File: src/rtl/gtech_arb_pkg.sv
// Shared definitions for the 4-requester round-robin arbiter: state encoding,
// requester count and hold-counter width.
package gtech_arb_pkg;

   localparam int unsigned NREQ  = 4;
   localparam int unsigned IDX_W = 2;
   localparam int unsigned CNT_W = 4;

   typedef enum logic [1:0] {
      ST_IDLE  = 2'b00,
      ST_GRANT = 2'b01,
      ST_TURN  = 2'b10
   } arb_state_e;

endpackage

File: src/rtl/gtech_rr_pick.sv
// Rotating-priority picker: first set request scanning upward from ptr+1,
// wrapping modulo the requester count.
module gtech_rr_pick
   import gtech_arb_pkg::*;
(
   input  logic [NREQ-1:0]  req_i,
   input  logic [IDX_W-1:0] ptr_i,
   output logic [NREQ-1:0]  win_oh_c_o,
   output logic [IDX_W-1:0] win_idx_c_o,
   output logic             any_c_o
);

   logic             found;
   logic [IDX_W-1:0] cand;

   always_comb begin
      found       = 1'b0;
      cand        = '0;
      win_idx_c_o = '0;
      for (int unsigned k = 1; k <= NREQ; k++) begin
         cand = ptr_i + IDX_W'(k);
         if (!found && req_i[cand]) begin
            found       = 1'b1;
            win_idx_c_o = cand;
         end
      end
      any_c_o    = found;
      win_oh_c_o = found ? (NREQ'(1) << win_idx_c_o) : '0;
   end

endmodule

File: src/rtl/gtech_rr_arb4.sv
// Four-requester round-robin arbiter with bounded tenure, one-cycle bus
// turnaround between tenures and a shared data path driven by the grantee.
module gtech_rr_arb4
   import gtech_arb_pkg::*;
#(
   parameter int unsigned W       = 8,
   parameter int unsigned MAXHOLD = 4
) (
   input  logic            CP,
   input  logic            CD,
   input  logic [NREQ-1:0] REQ,
   input  logic [W-1:0]    A0,
   input  logic [W-1:0]    A1,
   input  logic [W-1:0]    A2,
   input  logic [W-1:0]    A3,
   output logic [NREQ-1:0] GNT,
   output logic            VALID,
   output logic [W-1:0]    Z
);

   localparam logic [CNT_W-1:0] CNT_LAST = CNT_W'(MAXHOLD - 1);

   arb_state_e       state_q, state_d;
   logic [IDX_W-1:0] ptr_q, ptr_d;
   logic [CNT_W-1:0] cnt_q, cnt_d;
   logic [NREQ-1:0]  gnt_q, gnt_d;
   logic             valid_q;

   logic [NREQ-1:0]  win_oh;
   logic [IDX_W-1:0] win_idx;
   logic             win_any;

   gtech_rr_pick u_pick (
      .req_i       (REQ),
      .ptr_i       (ptr_q),
      .win_oh_c_o  (win_oh),
      .win_idx_c_o (win_idx),
      .any_c_o     (win_any)
   );

   // Pointer resets to the last index so requester 0 wins the first scan
   always_ff @(posedge CP or negedge CD) begin
      if (!CD) begin
         state_q <= ST_IDLE;
         ptr_q   <= IDX_W'(NREQ - 1);
         cnt_q   <= '0;
         gnt_q   <= '0;
         valid_q <= 1'b0;
      end else begin
         state_q <= state_d;
         ptr_q   <= ptr_d;
         cnt_q   <= cnt_d;
         gnt_q   <= gnt_d;
         valid_q <= |gnt_d;
      end
   end

   always_comb begin
      state_d = state_q;
      ptr_d   = ptr_q;
      cnt_d   = cnt_q;
      gnt_d   = '0;
      case (state_q)
         ST_IDLE, ST_TURN: begin
            if (win_any) begin
               state_d = ST_GRANT;
               ptr_d   = win_idx;
               cnt_d   = '0;
               gnt_d   = win_oh;
            end else begin
               state_d = ST_IDLE;
            end
         end
         ST_GRANT: begin
            // Counter tops out at MAXHOLD (<= 15), so it cannot wrap
            cnt_d = cnt_q + CNT_W'(1);
            if (!REQ[ptr_q] || (cnt_q == CNT_LAST)) begin
               state_d = ST_TURN;
            end else begin
               gnt_d = gnt_q;
            end
         end
         default: state_d = ST_IDLE;
      endcase
   end

   logic [W-1:0] a_arr [NREQ];
   logic [W-1:0] z_c;

   assign a_arr[0] = A0;
   assign a_arr[1] = A1;
   assign a_arr[2] = A2;
   assign a_arr[3] = A3;

   // AND-OR mux follows the grant flops, so reset clears it without a clock
   always_comb begin
      z_c = '0;
      for (int unsigned i = 0; i < NREQ; i++) begin
         z_c = z_c | (a_arr[i] & {W{gnt_q[i]}});
      end
   end

   assign GNT   = gnt_q;
   assign VALID = valid_q;
   assign Z     = z_c;

endmodule

File: config.mk
export PLATFORM = ihp-sg13g2
export DESIGN_NAME = gtech_rr_arb4
export DESIGN_NICKNAME = d
export VERILOG_FILES = /design/src/rtl/gtech_arb_pkg.sv /design/src/rtl/gtech_rr_pick.sv /design/src/rtl/gtech_rr_arb4.sv
export SDC_FILE = /design/constraint.sdc
export NUM_CORES = 1
export LEC_CHECK = 0
export BUFFER_PORTS_ARGS = -buffer_cell sg13g2_buf_2
export CAP_MARGIN = 20
export CELL_PAD_IN_SITES_DETAIL_PLACEMENT = 1
export CELL_PAD_IN_SITES_GLOBAL_PLACEMENT = 2
export CORE_ASPECT_RATIO = 1.1
export CORE_MARGIN = 17
export CORE_UTILIZATION = 26
export DETAILED_ROUTE_END_ITERATION = 10
export HOLD_SLACK_MARGIN = 0.03
export PLACE_DENSITY_LB_ADDON = 0.15
export REMOVE_ABC_BUFFERS = 1
export SLEW_MARGIN = 25
export SYNTH_ARGS = -nofsm -noshare
export SYNTH_HDL_FRONTEND = slang
export SYNTH_SLANG_ARGS = --single-unit
File: constraint.sdc
create_clock -name CP -period 0.9 [get_ports CP]
set_input_delay 0.09 -clock CP [delete_from_list [all_inputs] [get_ports CP]]
set_output_delay 0.09 -clock CP [all_outputs]
set_load 0.1 [all_outputs]
-- Word-level counts from Yosys, hierarchy flattened
Cells that the tools add are included.
- register bits: 13
- latch bits: 0
- RAM bits: 0
- bits in read-only memories: 0
- output and inout bits: 13
- word-level logic and storage cells: 64
- memories: 0
- add/subtract/negate cells: 4
- multipliers: 0
- divide/modulo/power cells: 0
- magnitude comparators: 4
- eq/ne operators: 5
- shift operators: 1
- multiplexer cells: 24
- bitwise logic cells: 7
- reduce and logical (&&, ||, !) cells: 14
- operator list (operator ; number):
    8-bit bitwise AND ; 4
    8-bit bitwise OR ; 3
    4-bit one-hot mux with 2 select lines ; 2
    2-bit by 3-bit less-than comparator with 1-bit output (second input constant) ; 4
    4-bit two-way mux ; 3
    2-bit two-way mux ; 5
    1-bit two-way mux ; 9
    1-bit binary-select mux with 2-bit select ; 4
    2-bit adder (second input constant) ; 2
    4-bit by 1-bit adder with 4-bit output (second input constant) ; 1
    4-bit by 2-bit equality test with 1-bit output (second input constant) ; 1
    1-bit logical NOT ; 4
    2-bit one-hot mux with 2 select lines ; 1
    2-bit AND reduction ; 2
    4-bit OR reduction ; 1
    1-bit by 2-bit << shifter with 4-bit output (first input constant) ; 1
    1-bit logical AND ; 3
    2-bit by 1-bit adder with 2-bit output (second input constant) ; 1
    2-bit by 1-bit equality test with 1-bit output (second input constant) ; 1
    2-bit equality test (second input constant) ; 1
    2-bit logical NOT ; 1
    2-bit by 1-bit != test with 1-bit output (second input constant) ; 1
    2-bit != test (second input constant) ; 1
    2-bit nonzero test ; 1
    2 further kinds ; 2

-- Longest topological paths before layout
Gate-level depths: netlist of run 1.
- depth in word-level cells: 17
- depth in mapped cells: 4

-- By module
Synthesis of run 1 repeated with hierarchy kept, for this count alone.
- cell total of the unflattened synthesis: 145
- area total of the unflattened synthesis: 1949.8 um^2
- by module, submodules not included (module ; instances ; cells each ; area each (um^2) ; sequential area each (um^2)):
    gtech_rr_arb4 ; 1 ; 108 ; 1608.8 ; 636.9
    gtech_rr_pick ; 1 ; 37 ; 341.1 ; 0.0

-- Least setup slack after synthesis of run 1
OpenSTA, ideal clock, no wires.
- path type: reg-to-output
- start point: reg gnt_q[3], in the netlist GNT[3]
- end point: out Z[6]
- arrival time: 1.156 ns
- required time: 0.810 ns
- setup slack: -0.346 ns
- cell stages (with the launch flop): 4
- buffers on the path: 1
- cell sequence: dfrbpq_1 buf_1 a22oi_1 nand2_1
- cells in the longest elaborated chain, start to end: 2
- RTL lines (element ; line ; RTL):
    start, declared ; gtech_rr_arb4.sv:26 ; logic [NREQ-1:0] gnt_q, gnt_d;
    start signal, assigned ; gtech_rr_arb4.sv:53 ; gnt_q <= gnt_d;
    8-bit bitwise AND ; gtech_rr_arb4.sv:99 ; z_c = z_c | (a_arr[i] & {W{gnt_q[i]}});
    8-bit bitwise OR ; gtech_rr_arb4.sv:99 ;
    end, declared ; gtech_rr_arb4.sv:18 ; output logic [W-1:0] Z
No other way between the ends.

-- Worst setup path in the final report of run 1
- start point: reg gnt_q[2], in the netlist GNT[2]
- end point: out Z[4]
- cells in the longest elaborated chain, start to end: 3
- RTL lines (element ; line):
    8-bit bitwise AND ; gtech_rr_arb4.sv:99
    8-bit bitwise OR (2 in series) ; gtech_rr_arb4.sv:99
No other way between the ends.

==> reports/results.ini, run 1 <==
[outcome]
status = finished, violations left
violations = setup timing

[global_routing]
grt_pass1_vias = 983
grt-ovfl-total = 0
antenna_found_initial = 0
grt_max_degree = 9
grt_first_pass_wirelength_mm = 6.84
grt_usage = 0.0534

[clocking]
cts_tree = built
cts.sinks = 13
clk_pin_slew_ns = 0.05
clock_path_buffers = 2
cts_root_buf = buf_4
ctsHtreeMaxLevel = 1
clock_latency_ns = 0.17
cts_made_buffers = 3

[timing]
drv_fanout = 0
worst_slack_ns = -0.0113
fmax_mhz = 1100
fin_crit_sh = 1.01
slew_headroom = 0.913
finalHoldViolations = 0
tightest_slew_ns = 0.218
min_period_ns = 0.911
drv_slew = 0
rsz0062_at_grt = yes
clock_skew_ns = 0.00431
whs_ns = 0.134
setup_viol = 1

[cells_and_area]
nets = 201
drive_gt1_frac = 0.463
syn2layout_area_growth_pct = 62.2
post-route-cell-area_um2 = 2390
multiInputGateArea_um2 = 818
regArea_um2 = 648
diodes = 0
num-fill-cells = 385

[detailed_routing]
top_layer_used = Metal4
wl_mm = 4.53
drtPass1Iterations = 4
drc = 0
metal4_length_um = 100
via_count = 949
first_iter_violations = 56
wire_per_inst_um = 27.9
postRouteAntennaNets = 0
route.metal3.wl_mm = 1.82
viasPerCell = 5.86
drt-metal2-wl_mm = 2.61

[placement]
placed_area_um2 = 2210
hpwl_mm = 3.77
gp_congestion = 0.464
port_buffers = 50

[floorplan]
dieHeight_um = 113
core_um2 = 5410
initial_core_util = 0.273
ios = 51
die_w_um = 106
rows = 20
die_area_um2 = 12000
tap-cell-count = 0

[power]
seq_power_share = 0.261
irDropWorstVdd_mv = 13.0
internal_power_mw = 2.66
clockPowerShare = 0.049
p_comb_frac = 0.690
leakagePower_nw = 197
power.total_mw = 4.90
power_switching_mw = 2.24
p_per_area_nw_per_um2 = 2050
sw_frac_of_total = 0.458

[worst_setup_path]
crit_required_ns = 0.81
end_kind = primary output
reg2reg_depth = 3
critPathMaxFanout = 6
arrival_ns = 0.82
crit_chain = buf_8, a22oi_1, nand2_2, buf_16
crit_path_max_incr_delay_ns = 0.22
start_kind = flip-flop
criticalPathCategory = reg -> out
slowest_stage = dfrbpq_2

[synth]
synth_compound_gate_area_share = 0.228
synth_comb_area_leader = simple AND/OR/NAND/NOR gates
yosys_warnings = 1
synth-seq-area-share = 0.432
synth_area_um2 = 1480
muxShareOfSynthArea = 0.0258
synth_xor_area_frac = 0.0295
ys_types = 24
synthFlopType = dfrbpq_1
ys_seq_elements = 13
synthSimpleGateAreaFrac = 0.253
syn_inst = 100
syn_avg_cell_area_um2 = 14.8

[worst_hold_path]
min_path_cells = 3
min_path_type = in -> reg

[run]
cap_violations = 0

[per-layer routing]
metal,track usage,up-vias
Metal1,-,501
Metal3,0.0776,19
Metal2,0.144,429
Metal4,0,0
Metal5,0,-
[placed cells by master, fill, tap and decap left out]
cell / instances
nand4_1: 2
a22oi_1: 16
buf_16: 6
and2_1: 4
buf_4: 4
nor2_1: 7
nor2b_2: 1
o21ai_1: 12
nor2b_1: 2
dfrbpq_2: 6
a21oi_1: 3
nand2b_1: 3
nand2_1: 5
nor4_1: 1
xor2_1: 2
nand3_1: 7
dfrbpq_1: 7
inv_1: 4
buf_2: 43
buf_1: 6
a21oi_2: 1
a21o_1: 1
nand2_2: 8
xnor2_1: 1
and3_1: 1
buf_8: 6
mux4_1: 1
or3_1: 1
nor3_1: 1
[final timing paths]
check | from | endpoint | slack, ns
setup / recovery | GNT[2] | Z[4] | -0.01
hold / removal | REQ[0] | GNT[0] | 0.13
setup reg to reg | ptr_q[0] | VALID | 0.08
hold reg to reg | cnt_q[3] | cnt_q[3] | 0.31
max in group asynchronous | CD | GNT[3] | 0.55
min in group asynchronous | CD | ptr_q[1] | 0.16
[worst max-delay path: cells and delay by family, from the launching register on]
family          cells  cell delay, ns
simple gates        1            0.11
compound gates      1            0.12
flops               1            0.22
buf+inv             2            0.20
[power by group through the flow]
stage	clock, mW	combinational (mW)	sequential [mW]
detailed placement	0	3.14	1.27
finish	0.240	3.38	1.28
global placement	0	3.12	1.27
global route	0.273	3.55	1.30
floorplan	0	1.43	1.61
CTS	0.249	3.28	1.27
[sequential cells by signal (all words and copies together) (netlist names)]
signal and count:
GNT 4, VALID 1, cnt_q 4, ptr_q 2
state_q 2
[logic make-up (layout without fill, tap and decap cells)]
| logic type | Yosys count | after routing |
|---|---|---|
| AOI/OAI and AO/OA | 33 | 33 |
| xor gates and xnor gates | 3 | 3 |
| buffers and inverters | 7 | 69 |
| DFF | 13 | 13 |
| muxes | 1 | 1 |
| and+or+nand+nor | 43 | 43 |
[final cells by class]
class,count,area share
clock buffers,3,0.0182
clock inverters,1,0.00227
repair buffers,62,0.360
flip-flops and latches,13,0.271
multi-input cells,80,0.342
inverters,3,0.00682
[synthesized netlist by cell type (2+ instances only)]
library cell	count	area [um2]
a22oi_1	16	174
dfrbpq_1	13	637
nand2_1	12	87.1
o21ai_1	12	109
nand3_1	7	63.5
nor2_1	7	50.8
and2_1	4	36.3
buf_1	4	29.0
a21oi_1	3	27.2
inv_1	3	16.3
nand2b_1	3	27.2
nand4_1	2	21.8
nor2b_1	2	18.1
xor2_1	2	29.0
[per-stage QoR]
stage	setup slack, ns	utilization	setup TNS [ns]	cells
floorplan	-0.284	-	-2.10	96
global placement	0.0680	0.409	0	152
detailed placement	0.0446	0.409	0	152
CTS	0.000131	0.431	0	157
global route	-0.0732	0.443	-0.199	162
finish	-0.0113	0.443	-0.0113	162
[what timing repair did]
action,4_1_cts,5_1_grt
setup buffers,1,6
hold endpoints to repair,0,0
pin swaps,2,5
endpoints found under the setup margin,7,13
resized for setup,12,7
hold buffers,0,0
Note: power is estimated with default switching activity, not from simulation.
==> run 2, diff against run 1 <==
REMOVE_ABC_BUFFERS = not set   (was 1)
==> run 2 against run 1 <==
Against the previous run: the flow now finishes without violations; register-to-register slack got worse by 0.04 ns; worst hold slack improved by 0.0047 ns; first-iteration DRC count decreased by 46%; wire length decreased by 0.91%; combinational power decreased by 12%; clock skew decreased by 0.0038 ns; sequential power about the same; critical path type unchanged; largest power group unchanged.
==> reports/results.ini, run 2 (synthesis gave the netlist of run 1 again) <==
[outcome]
status = complete, no violations  ; was finished, violations left

[detailed_routing]
postRouteAntennaNets = 0  ; unchanged
viasPerCell = 5.61  ; was 5.86
wire_per_inst_um = 27.2  ; was 27.9 um
via_count = 925  ; was 949
drtPass1Iterations = 4  ; unchanged
drc = 0  ; unchanged
first_iter_violations = 30  ; was 56
wl_mm = 4.49  ; was 4.53 mm

[power]
p_per_area_nw_per_um2 = 1980  ; was 2050 nW/um2
clockPowerShare = 0.057  ; was 0.049
power_switching_mw = 2.19  ; was 2.24 mW
leakagePower_nw = 194  ; was 197 nW
internal_power_mw = 2.31  ; was 2.66 mW
seq_power_share = 0.279  ; was 0.261
sw_frac_of_total = 0.486  ; was 0.458
irDropWorstVdd_mv = 19.6  ; was 13.0 mV
p_comb_frac = 0.664  ; was 0.690

[timing]
fmax_mhz = 1140  ; was 1100 MHz
whs_ns = 0.138  ; was 0.134 ns
tightest_slew_ns = 0.217  ; was 0.218 ns
rsz0062_at_grt = yes  ; unchanged
setup_viol = 0  ; was 1
fin_crit_sh = 0.975  ; was 1.01
slew_headroom = 0.914  ; was 0.913
finalHoldViolations = 0  ; unchanged
drv_slew = 0  ; unchanged
clock_skew_ns = 0.000508  ; was 0.00431 ns
drv_fanout = 0  ; unchanged
min_period_ns = 0.877  ; was 0.911 ns

[clocking]
cts_hold_buf = 0  ; unchanged
cts.sinks = 13  ; unchanged
cts_root_buf = buf_4  ; unchanged
cts_tree = built  ; unchanged
ctsHtreeMaxLevel = 1  ; unchanged
clock_path_buffers = 2  ; unchanged
cts_made_buffers = 3  ; unchanged
clk_pin_slew_ns = 0.05  ; about the same
clock_latency_ns = 0.18  ; was 0.17 ns

[placement]
dp.cells = 153  ; was 152
hpwl_mm = 3.61  ; was 3.77 mm
gp_congestion = 0.469  ; was 0.464
port_buffers = 50  ; unchanged

[worst_hold_path]
min_path_type = in -> reg  ; unchanged

[worst_setup_path]
crit_required_ns = 0.81  ; about the same
arrival_ns = 0.79  ; was 0.82 ns
start_kind = flip-flop  ; unchanged
criticalPathCategory = reg -> out  ; unchanged
critPathMaxFanout = 8  ; was 6
end_kind = primary output  ; unchanged

[cells_and_area]
drive_gt1_frac = 0.448  ; was 0.463
final_cell_mix = buf_2 (43), a22oi_1 (16), o21ai_1 (12)  ; unchanged
final_common_cell = buf_2  ; unchanged
num-fill-cells = 413  ; was 385
fin_cells = 165  ; was 162
fin_util = 0.420  ; was 0.443
diodes = 0  ; unchanged
syn2layout_area_growth_pct = 53.9  ; was 62.2%
nets = 204  ; was 201

[floorplan]
initial_core_util = 0.273  ; unchanged
ios = 51  ; unchanged
die_area_um2 = 12000  ; unchanged
die_w_um = 106  ; unchanged
core_um2 = 5410  ; unchanged
dieHeight_um = 113  ; unchanged
rows = 20  ; unchanged
tap-cell-count = 0  ; unchanged

[global_routing]
groute.layer.metal4.usage = 0  ; unchanged
grt_first_pass_wirelength_mm = 6.52  ; was 6.84 mm
grtUsagemetal2 = 0.142  ; was 0.144
grt_pass1_vias = 995  ; was 983
grt_max_degree = 9  ; unchanged
antenna_found_initial = 0  ; unchanged
grt-ovfl-total = 0  ; unchanged
busiest_layer = Metal2  ; unchanged
grt_usage = 0.0509  ; was 0.0534
grt_use_metal3 = 0.0701  ; was 0.0776

[synth]
syn_nets = 138

[run]
cap_violations = 0  ; unchanged

## run 2: area by class of cell
type	instances	area, um2	area share
clock buffer	3	43.5	0.0192
clock inverter	1	5.44	0.00240
inverter	3	16.3	0.00719
multi-input combinational	80	822	0.362
sequential	13	646	0.285
timing repair buffer	65	737	0.325
## run 2: repair_timing
| action | 4_1_cts | 5_1_grt |
|---|---|---|
| setup endpoints to repair | 7 | 13 |
| pin swaps | 2 | 8 |
| setup buffers | 0 | 8 |
| resized for setup | 16 | 7 |
## run 2: worst paths after layout
check                      endpoint  cells after the start  slack [ns]  startpoint
max                            Z[3]                      4        0.02      GNT[0]
min                          GNT[0]                      3        0.14      REQ[0]
max reg2reg                  GNT[3]                      4        0.04    ptr_q[0]
min reg2reg                cnt_q[3]                      1        0.30    cnt_q[3]
max in group asynchronous  ptr_q[1]                      2        0.55          CD
min in group asynchronous  ptr_q[0]                      1        0.17          CD
## run 2: worst max-delay path, cell delays in order (launching register included)
cell and delay [ns]:
dfrbpq_2 0.20, buf_8 0.09, a22oi_1 0.12, nand2_2 0.08, buf_8 0.12
## run 2: layer usage
| metal | wire length (um) | vias to the layer above |
|---|---|---|
| Metal1 | - | 505 |
| Metal2 | 2810 | 416 |
| Metal3 | 1650 | 4 |
| Metal4 | 21 | 0 |
| Metal5 | 0 | - |
## run 2: stage by stage
step / total power [mW] / worst slack (ns) / instance area [um2] / setup TNS, ns
after global placement: 3.70 / 0.0559 / 2000 / 0
after floorplan: 3.19 / 0.00445 / 1540 / 0
after global routing: 4.71 / -0.0462 / 2270 / -0.136
final: 4.50 / 0.0227 / 2270 / 0
after detailed placement: 3.71 / 0.0616 / 2000 / 0
after CTS: 4.34 / -0.0106 / 2160 / -0.0106
## run 2: power by group through the flow
stage,Clock [mW],Sequential [mW],Combinational [mW]
floorplan,0,1.55,1.63
global placement,0,1.26,2.44
detailed placement,0,1.26,2.45
CTS,0.265,1.25,2.82
global route,0.282,1.28,3.15
finish,0.256,1.26,2.99
==> run 3, diff against run 2 <==
==> constraint.sdc (replaced) <==
create_clock -name CP -period 0.9 [get_ports CP]
set_input_delay 0.135 -clock CP [delete_from_list [all_inputs] [get_ports CP]]
set_output_delay 0.135 -clock CP [all_outputs]
set_load 0.1 [all_outputs]
==> run 3 against run 2 <==
Against the previous run: the flow now finishes with violations (setup timing); non-clock buffer count decreased by 3; flip-flop and latch count stayed put; count of clock-buffer cells in the layout stayed put; sequential power about the same; via count grew 4.4%; power increased by 14%; die area unchanged; critical path depth unchanged; wire length grew 1.6%; setup slack got worse by 0.046 ns; design area is 8.6% higher; first-iteration DRC count rose by 100%; critical endpoint is now Z[4].
==> reports/results.ini, run 3 (synthesis gave the netlist of run 1 again) <==
[worst_hold_path]
min_path_type = in -> reg  ; unchanged
holdPathEnd = GNT[0]  ; unchanged
min_from = REQ[0]  ; unchanged
min_path_cells = 3  ; unchanged

[clocking]
ctsHtreeMaxLevel = 1  ; unchanged
cts_made_buffers = 3  ; unchanged
clk_pin_slew_ns = 0.05  ; about the same
cts.sinks = 13  ; unchanged
cts_hold_buf = 0  ; unchanged
clock_path_buffers = 2  ; unchanged
cts_tree = built  ; unchanged
clock_latency_ns = 0.18  ; about the same
cts_root_buf = buf_4  ; unchanged

[cells_and_area]
num-fill-cells = 384  ; was 413
multiInputGateArea_um2 = 829  ; was 822 um2
drive_gt1_frac = 0.481  ; was 0.448
nets = 201  ; was 204
regArea_um2 = 646  ; unchanged
final_common_cell = buf_2  ; unchanged
syn2layout_area_growth_pct = 67.0  ; was 53.9%
final_cell_mix = buf_2 (44), a22oi_1 (16), o21ai_1 (12)  ; was buf_2 (43), a22oi_1 (16), o21ai_1 (12)
fin_util = 0.456  ; was 0.420
diodes = 0  ; unchanged

[detailed_routing]
first_iter_violations = 60  ; was 30
drc = 0  ; unchanged
postRouteAntennaNets = 0  ; unchanged
wire_per_inst_um = 28.1  ; was 27.2 um
viasPerCell = 5.96  ; was 5.61
via_count = 966  ; was 925
drtPass1Iterations = 4  ; unchanged
wl_mm = 4.56  ; was 4.49 mm

[placement]
port_buffers = 50  ; unchanged
place_ws_ns = 0.0551  ; was 0.0616 ns
hpwl_mm = 3.72  ; was 3.61 mm
gp_congestion = 0.486  ; was 0.469

[worst_setup_path]
critPathMaxFanout = 5  ; was 8
end_kind = primary output  ; unchanged
arrival_ns = 0.79  ; about the same
reg2reg_depth = 4  ; unchanged
slowest_stage = dfrbpq_2  ; unchanged
crit_required_ns = 0.76  ; was 0.81 ns
reg2reg_slack_ns = 0.07  ; was 0.04 ns
reg2reg_to = cnt_q[2]  ; was GNT[3]
criticalPathCategory = reg -> out  ; unchanged
start_kind = flip-flop  ; unchanged
crit_path_max_incr_delay_ns = 0.21  ; was 0.20 ns
crit_chain = buf_8, a22oi_1, nand2_2, buf_16  ; was buf_8, a22oi_1, nand2_2, buf_8
r2r_start = state_q[0]  ; was ptr_q[0]

[power]
irDropWorstVdd_mv = 13.6  ; was 19.6 mV
p_per_area_nw_per_um2 = 2070  ; was 1980 nW/um2
leakagePower_nw = 193  ; was 194 nW

[floorplan]
initial_core_util = 0.273  ; unchanged
rows = 20  ; unchanged
tap-cell-count = 0  ; unchanged
dieHeight_um = 113  ; unchanged
die_area_um2 = 12000  ; unchanged
core_um2 = 5410  ; unchanged
die_w_um = 106  ; unchanged
ios = 51  ; unchanged

[global_routing]
grt-ovfl-total = 0  ; unchanged
grt_usage = 0.0541  ; was 0.0509
grt_pass1_vias = 1020  ; was 995
grt_max_degree = 9  ; unchanged
antenna_found_initial = 0  ; unchanged
grt_first_pass_wirelength_mm = 6.88  ; was 6.52 mm

[timing]
worst_slack_ns = -0.0228  ; was 0.0227 ns
setup_viol = 8  ; was 0
drv_fanout = 0  ; unchanged
fin_crit_sh = 1.03  ; was 0.975
slew_headroom = 0.914  ; about the same
clock_skew_ns = 0.00218  ; was 0.000508 ns
drv_slew = 0  ; unchanged
rsz0062_at_grt = yes  ; unchanged
finalHoldViolations = 0  ; unchanged
fmax_mhz = 1080  ; was 1140 MHz
min_period_ns = 0.923  ; was 0.877 ns
tightest_slew_ns = 0.217  ; about the same

[run]
cap_violations = 0  ; unchanged

[outcome]
violations = setup timing
status = finished, violations left  ; was complete, no violations

[synth]
syn_nets = 138  ; unchanged

[run 3: cell count changes in the layout (fill, tap and decap cells not counted)]
cell    change
buf_1       -6
buf_16      +8
buf_2       +1
buf_8       -6
nor3_1      -1
nor3_2      +1
[run 3: worst max-delay path by stage]
stage                         from  endpoint  slack, ns  cells after the start
final                       GNT[3]      Z[4]      -0.02                      4
after global routing        GNT[3]      Z[1]      -0.08                      4
after CTS                   GNT[3]      Z[6]      -0.03                      4
after detailed placement  ptr_q[0]     VALID       0.06                      3
after global placement    ptr_q[0]     VALID       0.05                      3
after floorplan             GNT[2]      Z[6]      -0.03                      3
[run 3: power by group]
part           internal, mW  switching, mW
combinational          1.58           1.99
clock                 0.127          0.131
sequential             1.11          0.168
[run 3: what timing repair did]
item,in CTS,in global routing
gates resized for setup,6,4
endpoints found under the setup margin,8,19
pin swaps,9,8
setup buffers,6,1
[run 3: metal layers]
metal | vias up | track usage | part of all wire | wire, um
Metal2 | 456 | 0.140 | 0.55 | 2510
Metal5 | - | 0 | 0 | 0
Metal3 | 8 | 0.0794 | 0.43 | 1960
Metal4 | 0 | 0.00407 | 0.019 | 88
Metal1 | 502 | - | - | -
[run 3: worst max-delay path, delay by kind of cell (launching register included)]
kind	cells	cell delay, ns
flops	1	0.21
buf+inv	2	0.20
compound gates	1	0.10
simple gates	1	0.10
[run 3: through the flow]
stage               std cells  setup TNS [ns]  total power, mW  area [um2]  hold WS (ns)
floorplan                 100          -0.225             3.27        1580         0.232
global placement          151               0             4.62        2280         0.287
detailed placement        151               0             4.64        2280         0.294
CTS                       161          -0.163             5.07        2430         0.180
global route              162          -0.536             5.31        2460         0.177
finish                    162          -0.109             5.10        2460         0.177
[run 3: cell type report]
cell class              count  share of cell area
inverters                   3             0.00663
flip-flops and latches     13               0.262
clock buffers               3              0.0177
repair buffers             62               0.375
clock inverters             1             0.00221
multi-input cells          80               0.337
